`config.mk`:
```
export PLATFORM = ihp-sg13g2
export DESIGN_NAME = outputs_deskew_buffer
export DESIGN_NICKNAME = d
export VERILOG_FILES = /design/src/rtl/outputs_deskew_buffer_pkg.sv /design/src/rtl/outputs_deskew_buffer.sv
export SDC_FILE = /design/constraint.sdc
export NUM_CORES = 1
export LEC_CHECK = 0
export BUFFER_PORTS_ARGS = -buffer_cell sg13g2_buf_2
export CORE_MARGIN = 20
export CORE_UTILIZATION = 40
export DETAILED_ROUTE_END_ITERATION = 10
export SYNTH_ARGS = -nofsm -noshare
export SYNTH_HDL_FRONTEND = slang
export SYNTH_SLANG_ARGS = --single-unit
```
`constraint.sdc`:
```
create_clock -name clk -period 0.9 [get_ports clk]
set_input_delay 0.045 -clock clk [delete_from_list [all_inputs] [get_ports clk]]
set_output_delay 0.045 -clock clk [all_outputs]
set_load 0.01 [all_outputs]
```
`src/rtl/outputs_deskew_buffer_pkg.sv`:
```
// Shared definitions for the systolic edge buffers: state encoding,
// default geometry and the diagonal-to-row index helper.
package outputs_deskew_buffer_pkg;

   typedef enum logic [0:0] {
      COLLECT = 1'b0,
      DRAIN   = 1'b1
   } state_t;

   localparam int unsigned DEFAULT_MATRIX_SIZE = 2;
   localparam int unsigned NUM_BEATS           = 2 * DEFAULT_MATRIX_SIZE - 1;

   typedef struct packed {
      logic        in_range;
      logic [31:0] row;
   } skew_t;

   // Beats needed to carry a full n x n matrix across the anti-diagonals.
   function automatic int unsigned num_beats(input int unsigned n);
      return 2 * n - 1;
   endfunction

   // Row of the element a column lane carries on a given beat; lanes whose
   // row falls outside 0..n-1 carry nothing useful on that beat.
   function automatic skew_t skew_row(input int unsigned beat,
                                      input int unsigned col,
                                      input int unsigned n);
      skew_t s;
      int    r;
      r          = int'(beat) - int'(col);
      s.in_range = (r >= 0) && (r < int'(n));
      s.row      = s.in_range ? 32'(r) : '0;
      return s;
   endfunction

endpackage

```
`src/rtl/outputs_deskew_buffer.sv`:
```
// Collects skewed result beats from the bottom row of the PE array,
// rebuilds the N x N matrix, then drains it row-major on a valid/ready stream.
module outputs_deskew_buffer
   import outputs_deskew_buffer_pkg::*;
#(
   parameter int unsigned MATRIX_SIZE = 2,
   parameter int unsigned DATA_WIDTH  = 16
) (
   input  logic                                    clk,
   input  logic                                    rst,
   input  logic                                    array_valid,
   input  logic [MATRIX_SIZE-1:0][DATA_WIDTH-1:0]  array_data,
   output logic                                    buffer_ready,
   output logic signed [DATA_WIDTH-1:0]            out_data,
   output logic                                    out_valid,
   input  logic                                    out_ready,
   output logic                                    out_last,
   output logic                                    busy
);

   localparam int unsigned BEATS = num_beats(MATRIX_SIZE);
   localparam int unsigned BW    = $clog2(2 * MATRIX_SIZE);
   localparam int unsigned RW    = (MATRIX_SIZE > 1) ? $clog2(MATRIX_SIZE) : 1;

   localparam logic [BW-1:0] LAST_BEAT = BW'(BEATS - 1);
   localparam logic [RW-1:0] LAST_IDX  = RW'(MATRIX_SIZE - 1);

   state_t          state;
   state_t          state_next;
   logic [BW-1:0]   beat;
   logic [RW-1:0]   row;
   logic [RW-1:0]   col;
   logic [DATA_WIDTH-1:0] mat [MATRIX_SIZE][MATRIX_SIZE];

   logic            lane_hit [MATRIX_SIZE];
   logic [RW-1:0]   lane_row [MATRIX_SIZE];

   logic            accept;
   logic            final_beat;
   logic            take;
   logic            at_last;

   assign accept     = (state == COLLECT) && array_valid;
   assign final_beat = accept && (beat == LAST_BEAT);
   assign take       = (state == DRAIN) && out_ready;
   assign at_last    = (row == LAST_IDX) && (col == LAST_IDX);

   // Map each column lane of the current beat to its destination row.
   always_comb begin
      skew_t s;
      s = '0;
      for (int unsigned c = 0; c < MATRIX_SIZE; c++) begin
         s           = skew_row(32'(beat), c, MATRIX_SIZE);
         lane_hit[c] = s.in_range;
         lane_row[c] = RW'(s.row);
      end
   end

   // State register.
   always_ff @(posedge clk) begin
      if (rst) state <= COLLECT;
      else     state <= state_next;
   end

   // Next-state: collect until the final diagonal, drain until the last handshake.
   always_comb begin
      state_next = state;
      case (state)
         COLLECT: if (final_beat)       state_next = DRAIN;
         DRAIN:   if (take && at_last)  state_next = COLLECT;
         default:                       state_next = COLLECT;
      endcase
   end

   // Beat counter, drain indices and matrix storage.
   always_ff @(posedge clk) begin
      if (rst) begin
         beat <= '0;
         row  <= '0;
         col  <= '0;
         for (int unsigned r = 0; r < MATRIX_SIZE; r++) begin
            for (int unsigned c = 0; c < MATRIX_SIZE; c++) begin
               mat[r][c] <= '0;
            end
         end
      end else begin
         if (accept) begin
            for (int unsigned c = 0; c < MATRIX_SIZE; c++) begin
               if (lane_hit[c]) mat[lane_row[c]][c] <= array_data[c];
            end
            beat <= final_beat ? '0 : beat + 1'b1;
         end
         if (take) begin
            if (col == LAST_IDX) begin
               col <= '0;
               row <= (row == LAST_IDX) ? '0 : row + 1'b1;
            end else begin
               col <= col + 1'b1;
            end
         end
      end
   end

   // Outputs: handshake flags from state, data from the storage mux.
   always_comb begin
      buffer_ready = (state == COLLECT);
      out_valid    = (state == DRAIN);
      out_last     = (state == DRAIN) && at_last;
      busy         = (state == DRAIN) || ((state == COLLECT) && (beat != '0));
      out_data     = (state == DRAIN) ? mat[row][col] : '0;
   end

endmodule

```
Yosys cells after proc, flatten, opt, wreduce, memory -nomap -nowiden
Memory sizes are Yosys's and may differ from the RTL's. A register that Yosys moved wholly into a read port is not among the register bits.
Index checks and enable logic that the tools add are counted.
Storage, ports and cells
  register bits after elaboration: 5
  bits in writable memories: 64
  memories: 1
Memory list
  mat: depth 2, bits a word 32, read ports 1, clocked after memory_dff 1, wr ports 2, line outputs_deskew_buffer.sv:33  | logic [DATA_WIDTH-1:0] mat [MATRIX_SIZE][MATRIX_SIZE];
Cells by class
  $add $sub $neg: 4
  magnitude comparators: 5
  equality and inequality tests: 1
  muxes and demuxes: 30
  bitwise gates (word level): 2
  reduce and logical (&&, ||, !) cells: 14
Operators with widths (number)
  two-way mux 16 bit: 4
  two-way mux 32 bit: 2
  OR reduction 32 bit: 2
  two-way mux 1 bit: 20
  logical AND 1 bit: 9
  two-way mux 2 bit: 3
  >= comparator 3 x 1 -> 1 bit (second input constant): 1
  less-than comparator 3 bit (second input constant): 1
  subtractor 2 x 1 -> 3 bit (second input constant): 1
  adder 1 bit (second input constant): 2
  adder 2 x 1 -> 2 bit (second input constant): 1
  equality test 2 bit (second input constant): 1
  >= comparator 2 x 1 -> 1 bit (second input constant): 1
  >= comparator 2 bit (second input constant): 1
  less-than comparator 2 bit (second input constant): 1
  NOT 1 -> 2 bit: 1
  case mux 1 bit (2 select lines): 1
  AND reduction 2 bit: 1
  nonzero test 2 bit: 1
  logical OR 1 bit: 1
  NOT 1 bit: 1

Depth between registers and ports, before layout
Gate-level depths: netlist of the first run.
  word-level depth: 9
  mapped depth: 5
  depth with buffers taken out: 3

Worst setup path before layout of the first run
Ideal clock, no wire load.
  path type: register to register
  start: register state (netlist: out_valid)
  end: memory mat[0][0] (netlist name)
  arrival time: 901 ps
  data required time: 784 ps
  path slack: -118 ps
  cell stages (with the launch flop): 6
  buffers on the path: 2
  path through: dfrbpq_1 -> nand2b_1 -> buf_4 -> nor4_2 -> buf_8 -> a21o_1
RTL lines
  from (decl): line outputs_deskew_buffer.sv:28  | state_t state;
  from (signal assigned): line outputs_deskew_buffer.sv:62  | else state <= state_next;
  to (decl): line outputs_deskew_buffer.sv:33

==> impl_summary.txt, run 1 <==
----------------------------------------------------
[Status]
  Result of the run ... finished, violations left
  Violations in the final reports ... max-fanout violations, negative setup slack

[STA]
  Unrepaired setup endpoints after global routing ... yes
  Pins over their fanout limit ... 1
  Top achievable clock speed ... 877 MHz
  Min cycle time layout ... 1.14 ns
  Slew Limit Headroom ... 91.6%
  Final worst-path setup slack ... -0.240 ns
  Fin Clk Skew ... 0.00252 ns
  Final setup violation count ... 79
  Tcrit/Tclk final ... 127%
  Total count of max-transition violations in the final report ... 0
  Tightest Pin Transition ... 0.212 ns
  Hold violation total from the final report ... 0

[Clocking]
  Sink Count ... 70
  Root Driver ... sg13g2_buf_4
  Clock-pin slew on the worst setup and hold paths ... 0.03 ns
  H-tree level count ... 4
  Number of buffers added by the clock tree synthesis step ... 17
  TritonCTS clock tree ... built
  Worst skew pair latency ... 0.34 ns
  Clk buf depth ... 2

[Critical path]
  Endpoint arrival time on the critical path ... 1.10 ns
  Crit path kind ... reg2out
  Crit end category ... output port
  Largest fanout on the critical path ... 5
  Worst Path Required ... 0.85 ns
  Nature of the critical path startpoint ... flop

[Route]
  Remaining antenna violation count after routing ... 0
  Drt initial violations ... 159
  Drt pass-1 iters ... 4
  WL/cell ... 26.3 um
  Routed wire length ... 15500 um
  DRC Markers ... 0
  Via density per instance ... 5.61
  Vias after detailed routing ... 3307

[Global routing]
  First-pass GRT wire length ... 23600 um
  Overall Global Routing Usage ... 7.35%
  Number of global-route vias before repair ... 3529
  Final global-route overflow total ... 0
  Antenna violations before repair ... 0
  Pin count of the biggest net entering global routing ... 17

[Pwr]
  Sum of internal, switching and leakage power ... 0.00761 W
  Comb power frac ... 11.1%
  Leakage power figure ... 464 nW
  Portion of total power attributed to sequential cells ... 58.1%
  Internal Dissipation ... 0.00626 W
  Clock network power share ... 30.9%
  Power per standard cell area ... 764 nW/um2
  Net switching component of the power ... 0.00135 W
  Worst IR Drop VDD ... 17.3 mV
  Sw Share ... 17.7%

[Cells and area]
  Count of filler cells inserted in the layout ... 791
  Count of placed standard cells in the final layout, fillers left out ... 589
  Area used by sequential logic in the layout ... 3440 um2
  Fraction of layout instances using a drive strength above 1 ... 29.5%
  Layout Utilization ... 61.8%
  Layout overhead on the synthesized area ... 48.1%
  Net count of the finished layout ... 612
  Area of combinational cells with multiple inputs ... 3180 um2
  Ant diodes ... 0
  Final standard cell area without fillers ... 9960 um2

[Synthesis]
  Gate count after technology mapping ... 361
  Seq/Total Area, Yosys ... 51.0%
  Library cells used by synthesis ... 24
  Yosys warning count ... 1
  Flip-flop and latch count after synthesis ... 70
  Area of the mapped netlist ... 6730 um2
  Avg Cell Area, Syn ... 18.6 um2

[Floorplan]
  Chip Height ... 170 um
  Die Wd ... 170 um
  Number of ports placed on the die boundary ... 56
  Tap cells ... 0
  Floorplan Core Area ... 16100 um2
  Die footprint ... 28800 um2
  Initial core utilization ... 41.8%
  Placement Rows ... 33

[Worst hold path]
  Hold Crit Class ... in2reg

[Placement]
  Last weighted congestion value of the routability-driven placer ... 0.495
  Post-placement cell count ... 510
  Dpl cell area ... 8120 um2
  Detailed placement HPWL ... 10500 um
  Count of input and output buffers ... 55

[Run]
  Max-capacitance violation count ... 0

----------------------------------------------------
[power by group through the flow]
stage	logic [W]	registers [W]	clock network, W
floorplan	0.000330	0.00444	0
detailed placement	0.000595	0.00445	0
finish	0.000841	0.00442	0.00235
global placement	0.000586	0.00445	0
global route	0.000901	0.00442	0.00250
CTS	0.000757	0.00441	0.00239
[repair_timing]
| item | 4_1_cts | 5_1_grt |
|---|---|---|
| setup buffers | 9 | 6 |
| endpoints found under the setup margin | 76 | 86 |
| hold endpoints to repair | 66 | 0 |
| hold buffers | 34 | 0 |
| gates resized for setup | 59 | 31 |
| pin swaps | 13 | 12 |
[final timing paths]
kind | slack (ns) | cells past startpoint | startpoint | to
worst max-delay path | -0.24 | 4 | flop | out_data[5]
worst min-delay path | 0.07 | 4 | rst | mat[0][23]$_SDFFCE_PN0P_
worst max register to register | -0.08 | 5 | out_valid$_SDFF_PP0_ | mat[1][18]$_SDFFCE_PN0P_
worst min register to register | 0.31 | 1 | mat[0][23]$_SDFFCE_PN0P_ | mat[0][23]$_SDFFCE_PN0P_
[per-stage QoR]
step,setup slack [ns],hold slack (ns),setup TNS (ns)
floorplan,-0.0917,0.169,-2.78
global placement,-0.0612,0.240,-0.259
detailed placement,-0.0744,0.242,-1.17
CTS,-0.266,0.0518,-6.93
global route,-0.310,0.0569,-9.10
finish,-0.240,0.0709,-6.23
[placed cells by master, fill, tap and decap left out, types with 2 or more instances in the layout]
| master | n |
|---|---|
| sg13g2_a21o_1 | 64 |
| sg13g2_a21oi_1 | 32 |
| sg13g2_a21oi_2 | 4 |
| sg13g2_and2_1 | 16 |
| sg13g2_buf_1 | 26 |
| sg13g2_buf_2 | 68 |
| sg13g2_buf_4 | 12 |
| sg13g2_buf_8 | 43 |
| sg13g2_dfrbpq_1 | 65 |
| sg13g2_dfrbpq_2 | 5 |
| sg13g2_dlygate4sd3_1 | 34 |
| sg13g2_inv_1 | 44 |
| sg13g2_mux4_1 | 16 |
| sg13g2_nand2_1 | 4 |
| sg13g2_nand2_2 | 2 |
| sg13g2_nand2b_1 | 33 |
| sg13g2_nand2b_2 | 2 |
| sg13g2_nand3_1 | 2 |
| sg13g2_nor2_1 | 3 |
| sg13g2_nor2b_2 | 2 |
| sg13g2_nor4_2 | 33 |
| sg13g2_tiehi | 70 |
| sg13g2_xor2_1 | 2 |
[synthesized netlist by cell type]
cell             number  area share (%)
sg13g2_a21o_1        64              12
sg13g2_a21oi_1       34             4.6
sg13g2_a21oi_2        2            0.43
sg13g2_and2_1        16             2.2
sg13g2_and3_1         1            0.19
sg13g2_buf_1         28             3.0
sg13g2_buf_2          2            0.27
sg13g2_buf_4          2            0.43
sg13g2_buf_8          3             1.1
sg13g2_dfrbpq_1      70              51
sg13g2_inv_1         34             2.8
sg13g2_mux4_1        16             9.1
sg13g2_nand2_1        6            0.65
sg13g2_nand2b_1      35             4.7
sg13g2_nand3_1        2            0.27
sg13g2_nand3b_1       1            0.19
sg13g2_nor2_1         4            0.43
sg13g2_nor2b_1        3            0.40
sg13g2_nor3_1         1            0.13
sg13g2_nor4_1        32             5.2
sg13g2_nor4_2         1            0.32
sg13g2_or2_1          1            0.13
sg13g2_tiehi          1            0.11
sg13g2_xor2_1         2            0.43
[state kept, by name (all words and copies together) (netlist names), named ones only]
name,flops
beat,2
col,1
out_valid,1
row,1
mat,64
[cell type report]
class	count	area share, %
flip-flops and latches	70	34.5
multi-input cells	221	31.9
repair buffers	162	21.8
tie cells	70	5.10
clock buffers	22	4.30
inverters	34	1.86
clock inverters	10	0.547
[worst max-delay path: stages (launching register included)]
cell,delay [ns]
sg13g2_dfrbpq_2,0.24
sg13g2_buf_8,0.12
sg13g2_mux4_1,0.23
sg13g2_and2_1,0.08
sg13g2_buf_2,0.08
[logic make-up after synthesis]
kind of cell              after synthesis  share of synthesized area, %
and+or+nand+nor                       103                          14.8
AOI/OAI and AO/OA                     100                          17.1
DFF                                    70                          51.0
buffers and inverters                  69                          7.53
muxes                                  16                          9.06
xor gates and xnor gates                2                         0.432
other                                   1                         0.108
[per-layer routing]
metal | vias to the layer above | wire length (um) | global-route usage [%]
Metal1 | 1707 | - | -
Metal2 | 1513 | 8710 | 19.5
Metal3 | 85 | 6350 | 10.9
Metal4 | 2 | 409 | 0.0640
Metal5 | - | 16 | 0
Note: power is estimated with default switching activity, not from simulation.
==> inputs of run 2 (changes only) <==
--- a/config.mk
+++ b/config.mk
@@ -5,6 +5,7 @@
 export SDC_FILE = /design/constraint.sdc
 export NUM_CORES = 1
 export LEC_CHECK = 0
+export ABC_AREA = 1
 export BUFFER_PORTS_ARGS = -buffer_cell sg13g2_buf_2
 export CORE_MARGIN = 20
 export CORE_UTILIZATION = 40
==> impl_summary.txt, run 2 <==
----------------------------------------------------
[Synthesis]
  Top cells by count, synth ... sg13g2_nand2_1 (119), sg13g2_nand3_1 (98), sg13g2_dfrbpq_1 (70), sg13g2_nand4_1 (48), sg13g2_inv_1 (35)
  Most frequently used flop master after synthesis ... sg13g2_dfrbpq_1
  Cell type with the highest aggregate area in the netlist ... sg13g2_dfrbpq_1
  Flip-flop and latch count after synthesis ... 70
  Yosys warning count ... 1
  Avg Cell Area, Syn ... 14.5 um2
  Area of the mapped netlist ... 7310 um2
  Library cells used by synthesis ... 20
  Seq/Total Area, Yosys ... 46.9%
  Leading post-synthesis cells by cell area ... sg13g2_dfrbpq_1 (47%), sg13g2_nand3_1 (12%), sg13g2_nand2_1 (12%), sg13g2_nand4_1 (7.1%), sg13g2_buf_8 (3.5%)
  Gate count after technology mapping ... 504
  Most frequently used cell type in the post-synthesis netlist ... sg13g2_nand2_1
  Synth top area share ... 46.9%

[Route]
  Drt initial violations ... 193
  Metal3 routed WL ... 7150 um
  Sum of Metal4 wire segment lengths after detailed routing ... 607 um
  WL/cell ... 22.6 um
  Drt pass-1 iters ... 5
  DRC Markers ... 0
  Metal2 wire length ... 9180 um
  Routed wire length ... 16900 um
  Vias after detailed routing ... 4081
  Remaining antenna violation count after routing ... 0
  Via density per instance ... 5.45

[Cells and area]
  Layout Utilization ... 59.5%
  Layout overhead on the synthesized area ... 45.1%
  Ant diodes ... 0
  Final standard cell area without fillers ... 10600 um2
  Net count of the finished layout ... 777
  Fraction of layout instances using a drive strength above 1 ... 25.0%
  Count of filler cells inserted in the layout ... 956
  Area used by sequential logic in the layout ... 3440 um2
  Most frequent cells in the layout ... sg13g2_nand2_1 (104), sg13g2_nand3_1 (98), sg13g2_tiehi (70)
  Most common library cell in the layout ignoring fill and taps ... sg13g2_nand2_1
  Reg with most FFs ... mat
  Area of combinational cells with multiple inputs ... 3160 um2
  Flip-flop count of the largest register, all copies and words added ... 64
  Largest regs ... mat x64, beat x2

[STA]
  Top achievable clock speed ... 844 MHz
  Pins over their fanout limit ... 1
  Hold violation total from the final report ... 0
  Total count of max-transition violations in the final report ... 0
  Min cycle time layout ... 1.18 ns
  Fin Clk Skew ... 0.00225 ns
  Tcrit/Tclk final ... 132%
  Slew Limit Headroom ... 92.0%
  Final worst-path setup slack ... -0.285 ns
  Final setup violation count ... 84
  Worst hold slack ... 0.249 ns
  Unrepaired setup endpoints after global routing ... yes
  Tightest Pin Transition ... 0.200 ns

[Placement]
  Count of input and output buffers ... 55
  Detailed placement HPWL ... 12700 um
  Last weighted congestion value of the routability-driven placer ... 0.510
  Worst slack at placement ... -0.0146 ns
  Dpl cell area ... 8610 um2

[Clocking]
  Clock-pin slew on the worst setup and hold paths ... 0.03 ns
  Root Driver ... sg13g2_buf_4
  Number of buffers added by the clock tree synthesis step ... 17
  Sink Count ... 70
  H-tree level count ... 4
  Clk buf depth ... 2
  Worst skew pair latency ... 0.33 ns
  TritonCTS clock tree ... built

[Floorplan]
  Die footprint ... 30700 um2
  Placement Rows ... 35
  Number of ports placed on the die boundary ... 56
  Chip Height ... 175 um
  Initial core utilization ... 41.0%
  Floorplan Core Area ... 17800 um2
  Tap cells ... 0
  Die Wd ... 175 um

[Global routing]
  Overall Global Routing Usage ... 7.34%
  Final global-route overflow total ... 0
  Number of global-route vias before repair ... 4117
  First-pass GRT wire length ... 25800 um
  Pin count of the biggest net entering global routing ... 17
  Antenna violations before repair ... 0

[Critical path]
  Nature of the critical path startpoint ... flop
  Endpoint arrival time on the critical path ... 1.14 ns
  Crit end category ... output port
  Largest fanout on the critical path ... 7
  Worst Path Required ... 0.85 ns
  Crit path kind ... reg2out

[Pwr]
  Worst IR Drop VDD ... 13.9 mV
  Leakage power figure ... 534 nW
  Power per standard cell area ... 706 nW/um2

[Worst hold path]
  Hold Crit Class ... in2reg

[Run]
  Max-capacitance violation count ... 0

[Status]
  Result of the run ... finished, violations left
  Violations in the final reports ... max-fanout violations, negative setup slack

----------------------------------------------------
[run 2: timing repair]
action                                  4_1_cts  5_1_grt
setup buffers                                 8       10
hold buffers                                 35        0
pin swaps                                    20       24
gates resized for setup                      66       44
endpoints found under the setup margin       30       87
endpoints found under the hold margin        68        0
gates cloned                                  0        0
[run 2: critical path, stage by stage, from the launching register on]
cell and delay [ns]:
sg13g2_dfrbpq_2 0.20, sg13g2_buf_8 0.10, sg13g2_inv_8 0.04, sg13g2_buf_16 0.07
sg13g2_nand2_2 0.03, sg13g2_nand3_1 0.18, sg13g2_a21oi_2 0.10, sg13g2_buf_2 0.10
[run 2: logic make-up (layout without fill, tap and decap cells)]
logic type,after synthesis,count (layout),share of synthesized area (%)
and+or+nand+nor,329,329,38.7
AOI/OAI and AO/OA,20,20,2.48
other,1,70,0.0993
DFF,70,70,46.9
buffers and inverters,84,260,11.8
[run 2: cell type report]
cell class / instances / share of cell area [%]
multi-input cells: 349 / 29.8
inverters: 40 / 2.41
clock inverters: 10 / 0.513
tie cells: 70 / 4.79
clock buffers: 17 / 3.69
flip-flops and latches: 70 / 32.4
repair buffers: 193 / 26.4
[run 2: power breakdown]
| group | switching (W) | internal (W) |
|---|---|---|
| Clock | 0.000876 | 0.00137 |
| Sequential | 0.0000473 | 0.00437 |
| Combinational | 0.000395 | 0.000437 |
[run 2: worst paths after layout]
| check | start | to | slack (ns) | depth (start not counted) |
|---|---|---|---|---|
| max | flop | out_data[3] | -0.28 | 7 |
| min | rst | out_valid$_SDFF_PP0_ | 0.25 | 3 |
| max reg2reg | out_valid$_SDFF_PP0_ | mat[1][24]$_SDFFCE_PN0P_ | -0.08 | 8 |
| min reg2reg | mat[0][12]$_DFFE_PP_ | mat[0][12]$_DFFE_PP_ | 0.29 | 2 |
[run 2: metal layers]
metal   GRT usage [%]  part of all wire, %
Metal5              0                0.030
Metal4          0.118                  3.6
Metal3           11.2                   42
Metal2           19.0                   54
[run 2: per-stage QoR]
step | cells | TNS, ns | power, W
floorplan | 573 | 0 | 0.00482
global placement | 669 | 0 | 0.00501
detailed placement | 669 | -0.0363 | 0.00502
CTS | 739 | -4.70 | 0.00744
global route | 749 | -12.12 | 0.00772
finish | 749 | -7.56 | 0.00750
==> inputs of run 3 (changes only) <==
--- a/config.mk
+++ b/config.mk
@@ -7,9 +7,12 @@
 export LEC_CHECK = 0
 export ABC_AREA = 1
 export BUFFER_PORTS_ARGS = -buffer_cell sg13g2_buf_2
+export CELL_PAD_IN_SITES_DETAIL_PLACEMENT = 0
+export CELL_PAD_IN_SITES_GLOBAL_PLACEMENT = 1
 export CORE_MARGIN = 20
 export CORE_UTILIZATION = 40
 export DETAILED_ROUTE_END_ITERATION = 10
+export PLACE_DENSITY = 0.75
 export SYNTH_ARGS = -nofsm -noshare
 export SYNTH_HDL_FRONTEND = slang
 export SYNTH_SLANG_ARGS = --single-unit
==> impl_summary.txt, run 3 (same netlist as run 2, synthesis figures left out) <==
----------------------------------------------------
[Status]
  Result of the run ... finished, violations left
  Violations in the final reports ... max-fanout violations, negative setup slack

[Route]
  Vias after detailed routing ... 4072
  DRC Markers ... 0
  Metal3 routed WL ... 7840 um
  Routed wire length ... 17300 um
  Sum of Metal4 wire segment lengths after detailed routing ... 664 um
  Drt pass-1 iters ... 4
  Metal2 wire length ... 8840 um
  Via density per instance ... 5.45
  Remaining antenna violation count after routing ... 0
  WL/cell ... 23.2 um
  Drt initial violations ... 168

[STA]
  Top achievable clock speed ... 844 MHz
  Tcrit/Tclk final ... 132%
  Slew Limit Headroom ... 92.0%
  Fin Clk Skew ... 0.00296 ns
  Pins over their fanout limit ... 1
  Unrepaired setup endpoints after global routing ... yes
  Final worst-path setup slack ... -0.284 ns
  Final setup violation count ... 84
  Summed negative setup slack over all endpoints ... -8.57 ns
  Worst hold slack ... 0.268 ns
  Min cycle time layout ... 1.18 ns
  Total count of max-transition violations in the final report ... 0
  Hold violation total from the final report ... 0
  Tightest Pin Transition ... 0.201 ns

[Critical path]
  Nature of the critical path startpoint ... flop
  Endpoint arrival time on the critical path ... 1.14 ns
  Worst Path Required ... 0.85 ns
  Crit end category ... output port
  Max incr delay on CP ... 0.21 ns
  Crit path kind ... reg2out
  Slowest stage cell on the critical path ... sg13g2_dfrbpq_2
  Delay-heaviest family, CP ... buffers and inverters
  Worst path cell trace ... buf_16 -> buf_4 -> nor2_1 -> nor2b_1 -> nand2_2 -> a21oi_2 -> buf_2
  Startpoint of the most critical register-to-register path ... out_valid$_SDFF_PP0_
  Largest fanout on the critical path ... 8
  Critical path buffer and inverter count ... 3

[Floorplan]
  Floorplan Core Area ... 17800 um2
  Die Wd ... 175 um
  Tap cells ... 0
  Placement Rows ... 35
  Die footprint ... 30700 um2
  Number of ports placed on the die boundary ... 56
  Initial core utilization ... 41.0%
  Chip Height ... 175 um

[Pwr]
  Worst IR Drop VDD ... 7.32 mV
  Clock network power share ... 30.4%
  Internal Dissipation ... 0.00619 W
  Leakage power figure ... 528 nW
  Sw Share ... 18.1%
  Net switching component of the power ... 0.00137 W
  Portion of total power attributed to sequential cells ... 58.3%
  Comb power frac ... 11.3%
  Power per standard cell area ... 707 nW/um2

[Cells and area]
  Largest regs ... mat x64, beat x2
  Layout Utilization ... 60.0%
  Reg with most FFs ... mat
  Ant diodes ... 0
  Net count of the finished layout ... 775
  Area of combinational cells with multiple inputs ... 3150 um2
  Most common library cell in the layout ignoring fill and taps ... sg13g2_nand2_1
  Fraction of layout instances using a drive strength above 1 ... 25.8%
  Flip-flop count of the largest register, all copies and words added ... 64
  Count of placed standard cells in the final layout, fillers left out ... 747
  Count of filler cells inserted in the layout ... 956
  Area used by sequential logic in the layout ... 3440 um2
  Most frequent cells in the layout ... sg13g2_nand2_1 (102), sg13g2_nand3_1 (98), sg13g2_buf_2 (73)
  Layout overhead on the synthesized area ... 46.4%

[Placement]
  Count of input and output buffers ... 55
  Detailed placement HPWL ... 13000 um
  Post-placement cell count ... 668
  Last weighted congestion value of the routability-driven placer ... 0.534
  Worst slack at placement ... -0.0404 ns

[Clocking]
  Number of buffers added by the clock tree synthesis step ... 17
  Root Driver ... sg13g2_buf_4
  Clk buf depth ... 2
  Clock-pin slew on the worst setup and hold paths ... 0.03 ns
  Sink Count ... 70
  H-tree level count ... 4
  TritonCTS clock tree ... built
  Worst skew pair latency ... 0.34 ns

[Run]
  Max-capacitance violation count ... 0

[Global routing]
  Final global-route overflow total ... 0
  Number of global-route vias before repair ... 4165
  Pin count of the biggest net entering global routing ... 17
  Overall Global Routing Usage ... 7.58%
  First-pass GRT wire length ... 26500 um
  Antenna violations before repair ... 0

[Worst hold path]
  Hold_sp ... rst
  Hold Crit Class ... in2reg

----------------------------------------------------
## run 3: cell types whose count changed in the layout (fill, tap and decap cells not counted), sizes merged
cell  before  now
buf      175  173
## run 3: cell type report
class	count	area share (%)
Timing Repair Buffer	191	26.9
Clock inverter	10	0.508
Inverter	40	2.61
Sequential cell	70	32.1
Tie cell	70	4.75
Multi-Input combinational cell	349	29.4
Clock buffer	17	3.66
## run 3: per-layer routing
layer | GRT usage, % | vias up | part of all wire [%]
Metal5 | 0 | - | 0
Metal4 | 0 | 0 | 3.8
Metal3 | 12.3 | 112 | 45
Metal2 | 18.8 | 1824 | 51
Metal1 | - | 2136 | -
## run 3: what timing repair did
item / CTS / global route
endpoints found under the hold margin: 68 / 0
setup buffers: 13 / 4
gates resized for setup: 68 / 58
hold buffers: 35 / 0
pin swaps: 10 / 34
setup endpoints to repair: 64 / 87
## run 3: worst paths after layout
kind	cells past startpoint	slack, ns	to
max	7	-0.28	out_data[2]
min	3	0.27	beat[0]$_SDFFE_PP0P_
max reg2reg	8	-0.10	mat[1][26]$_SDFFCE_PN0P_
min reg2reg	2	0.29	mat[1][4]$_DFFE_PP_
## run 3: power by group through the flow
stage	Sequential, W	Clock (W)	Combinational, W
CTS	0.00441	0.00231	0.000739
global placement	0.00445	0	0.000555
detailed placement	0.00445	0	0.000562
finish	0.00441	0.00230	0.000856
floorplan	0.00444	0	0.000382
global route	0.00442	0.00246	0.000927
## run 3: tightest hold or removal path, stage by stage
cell and delay [ns]:
sg13g2_dlygate4sd3_1 0.34, sg13g2_buf_2 0.13, sg13g2_a21oi_2 0.04
## run 3: through the flow
stage	power (W)	cell area, um2
after floorplan	0.00482	7810
after global placement	0.00501	8560
after detailed placement	0.00501	8560
after CTS	0.00747	10100
after global routing	0.00781	10700
final	0.00756	10700
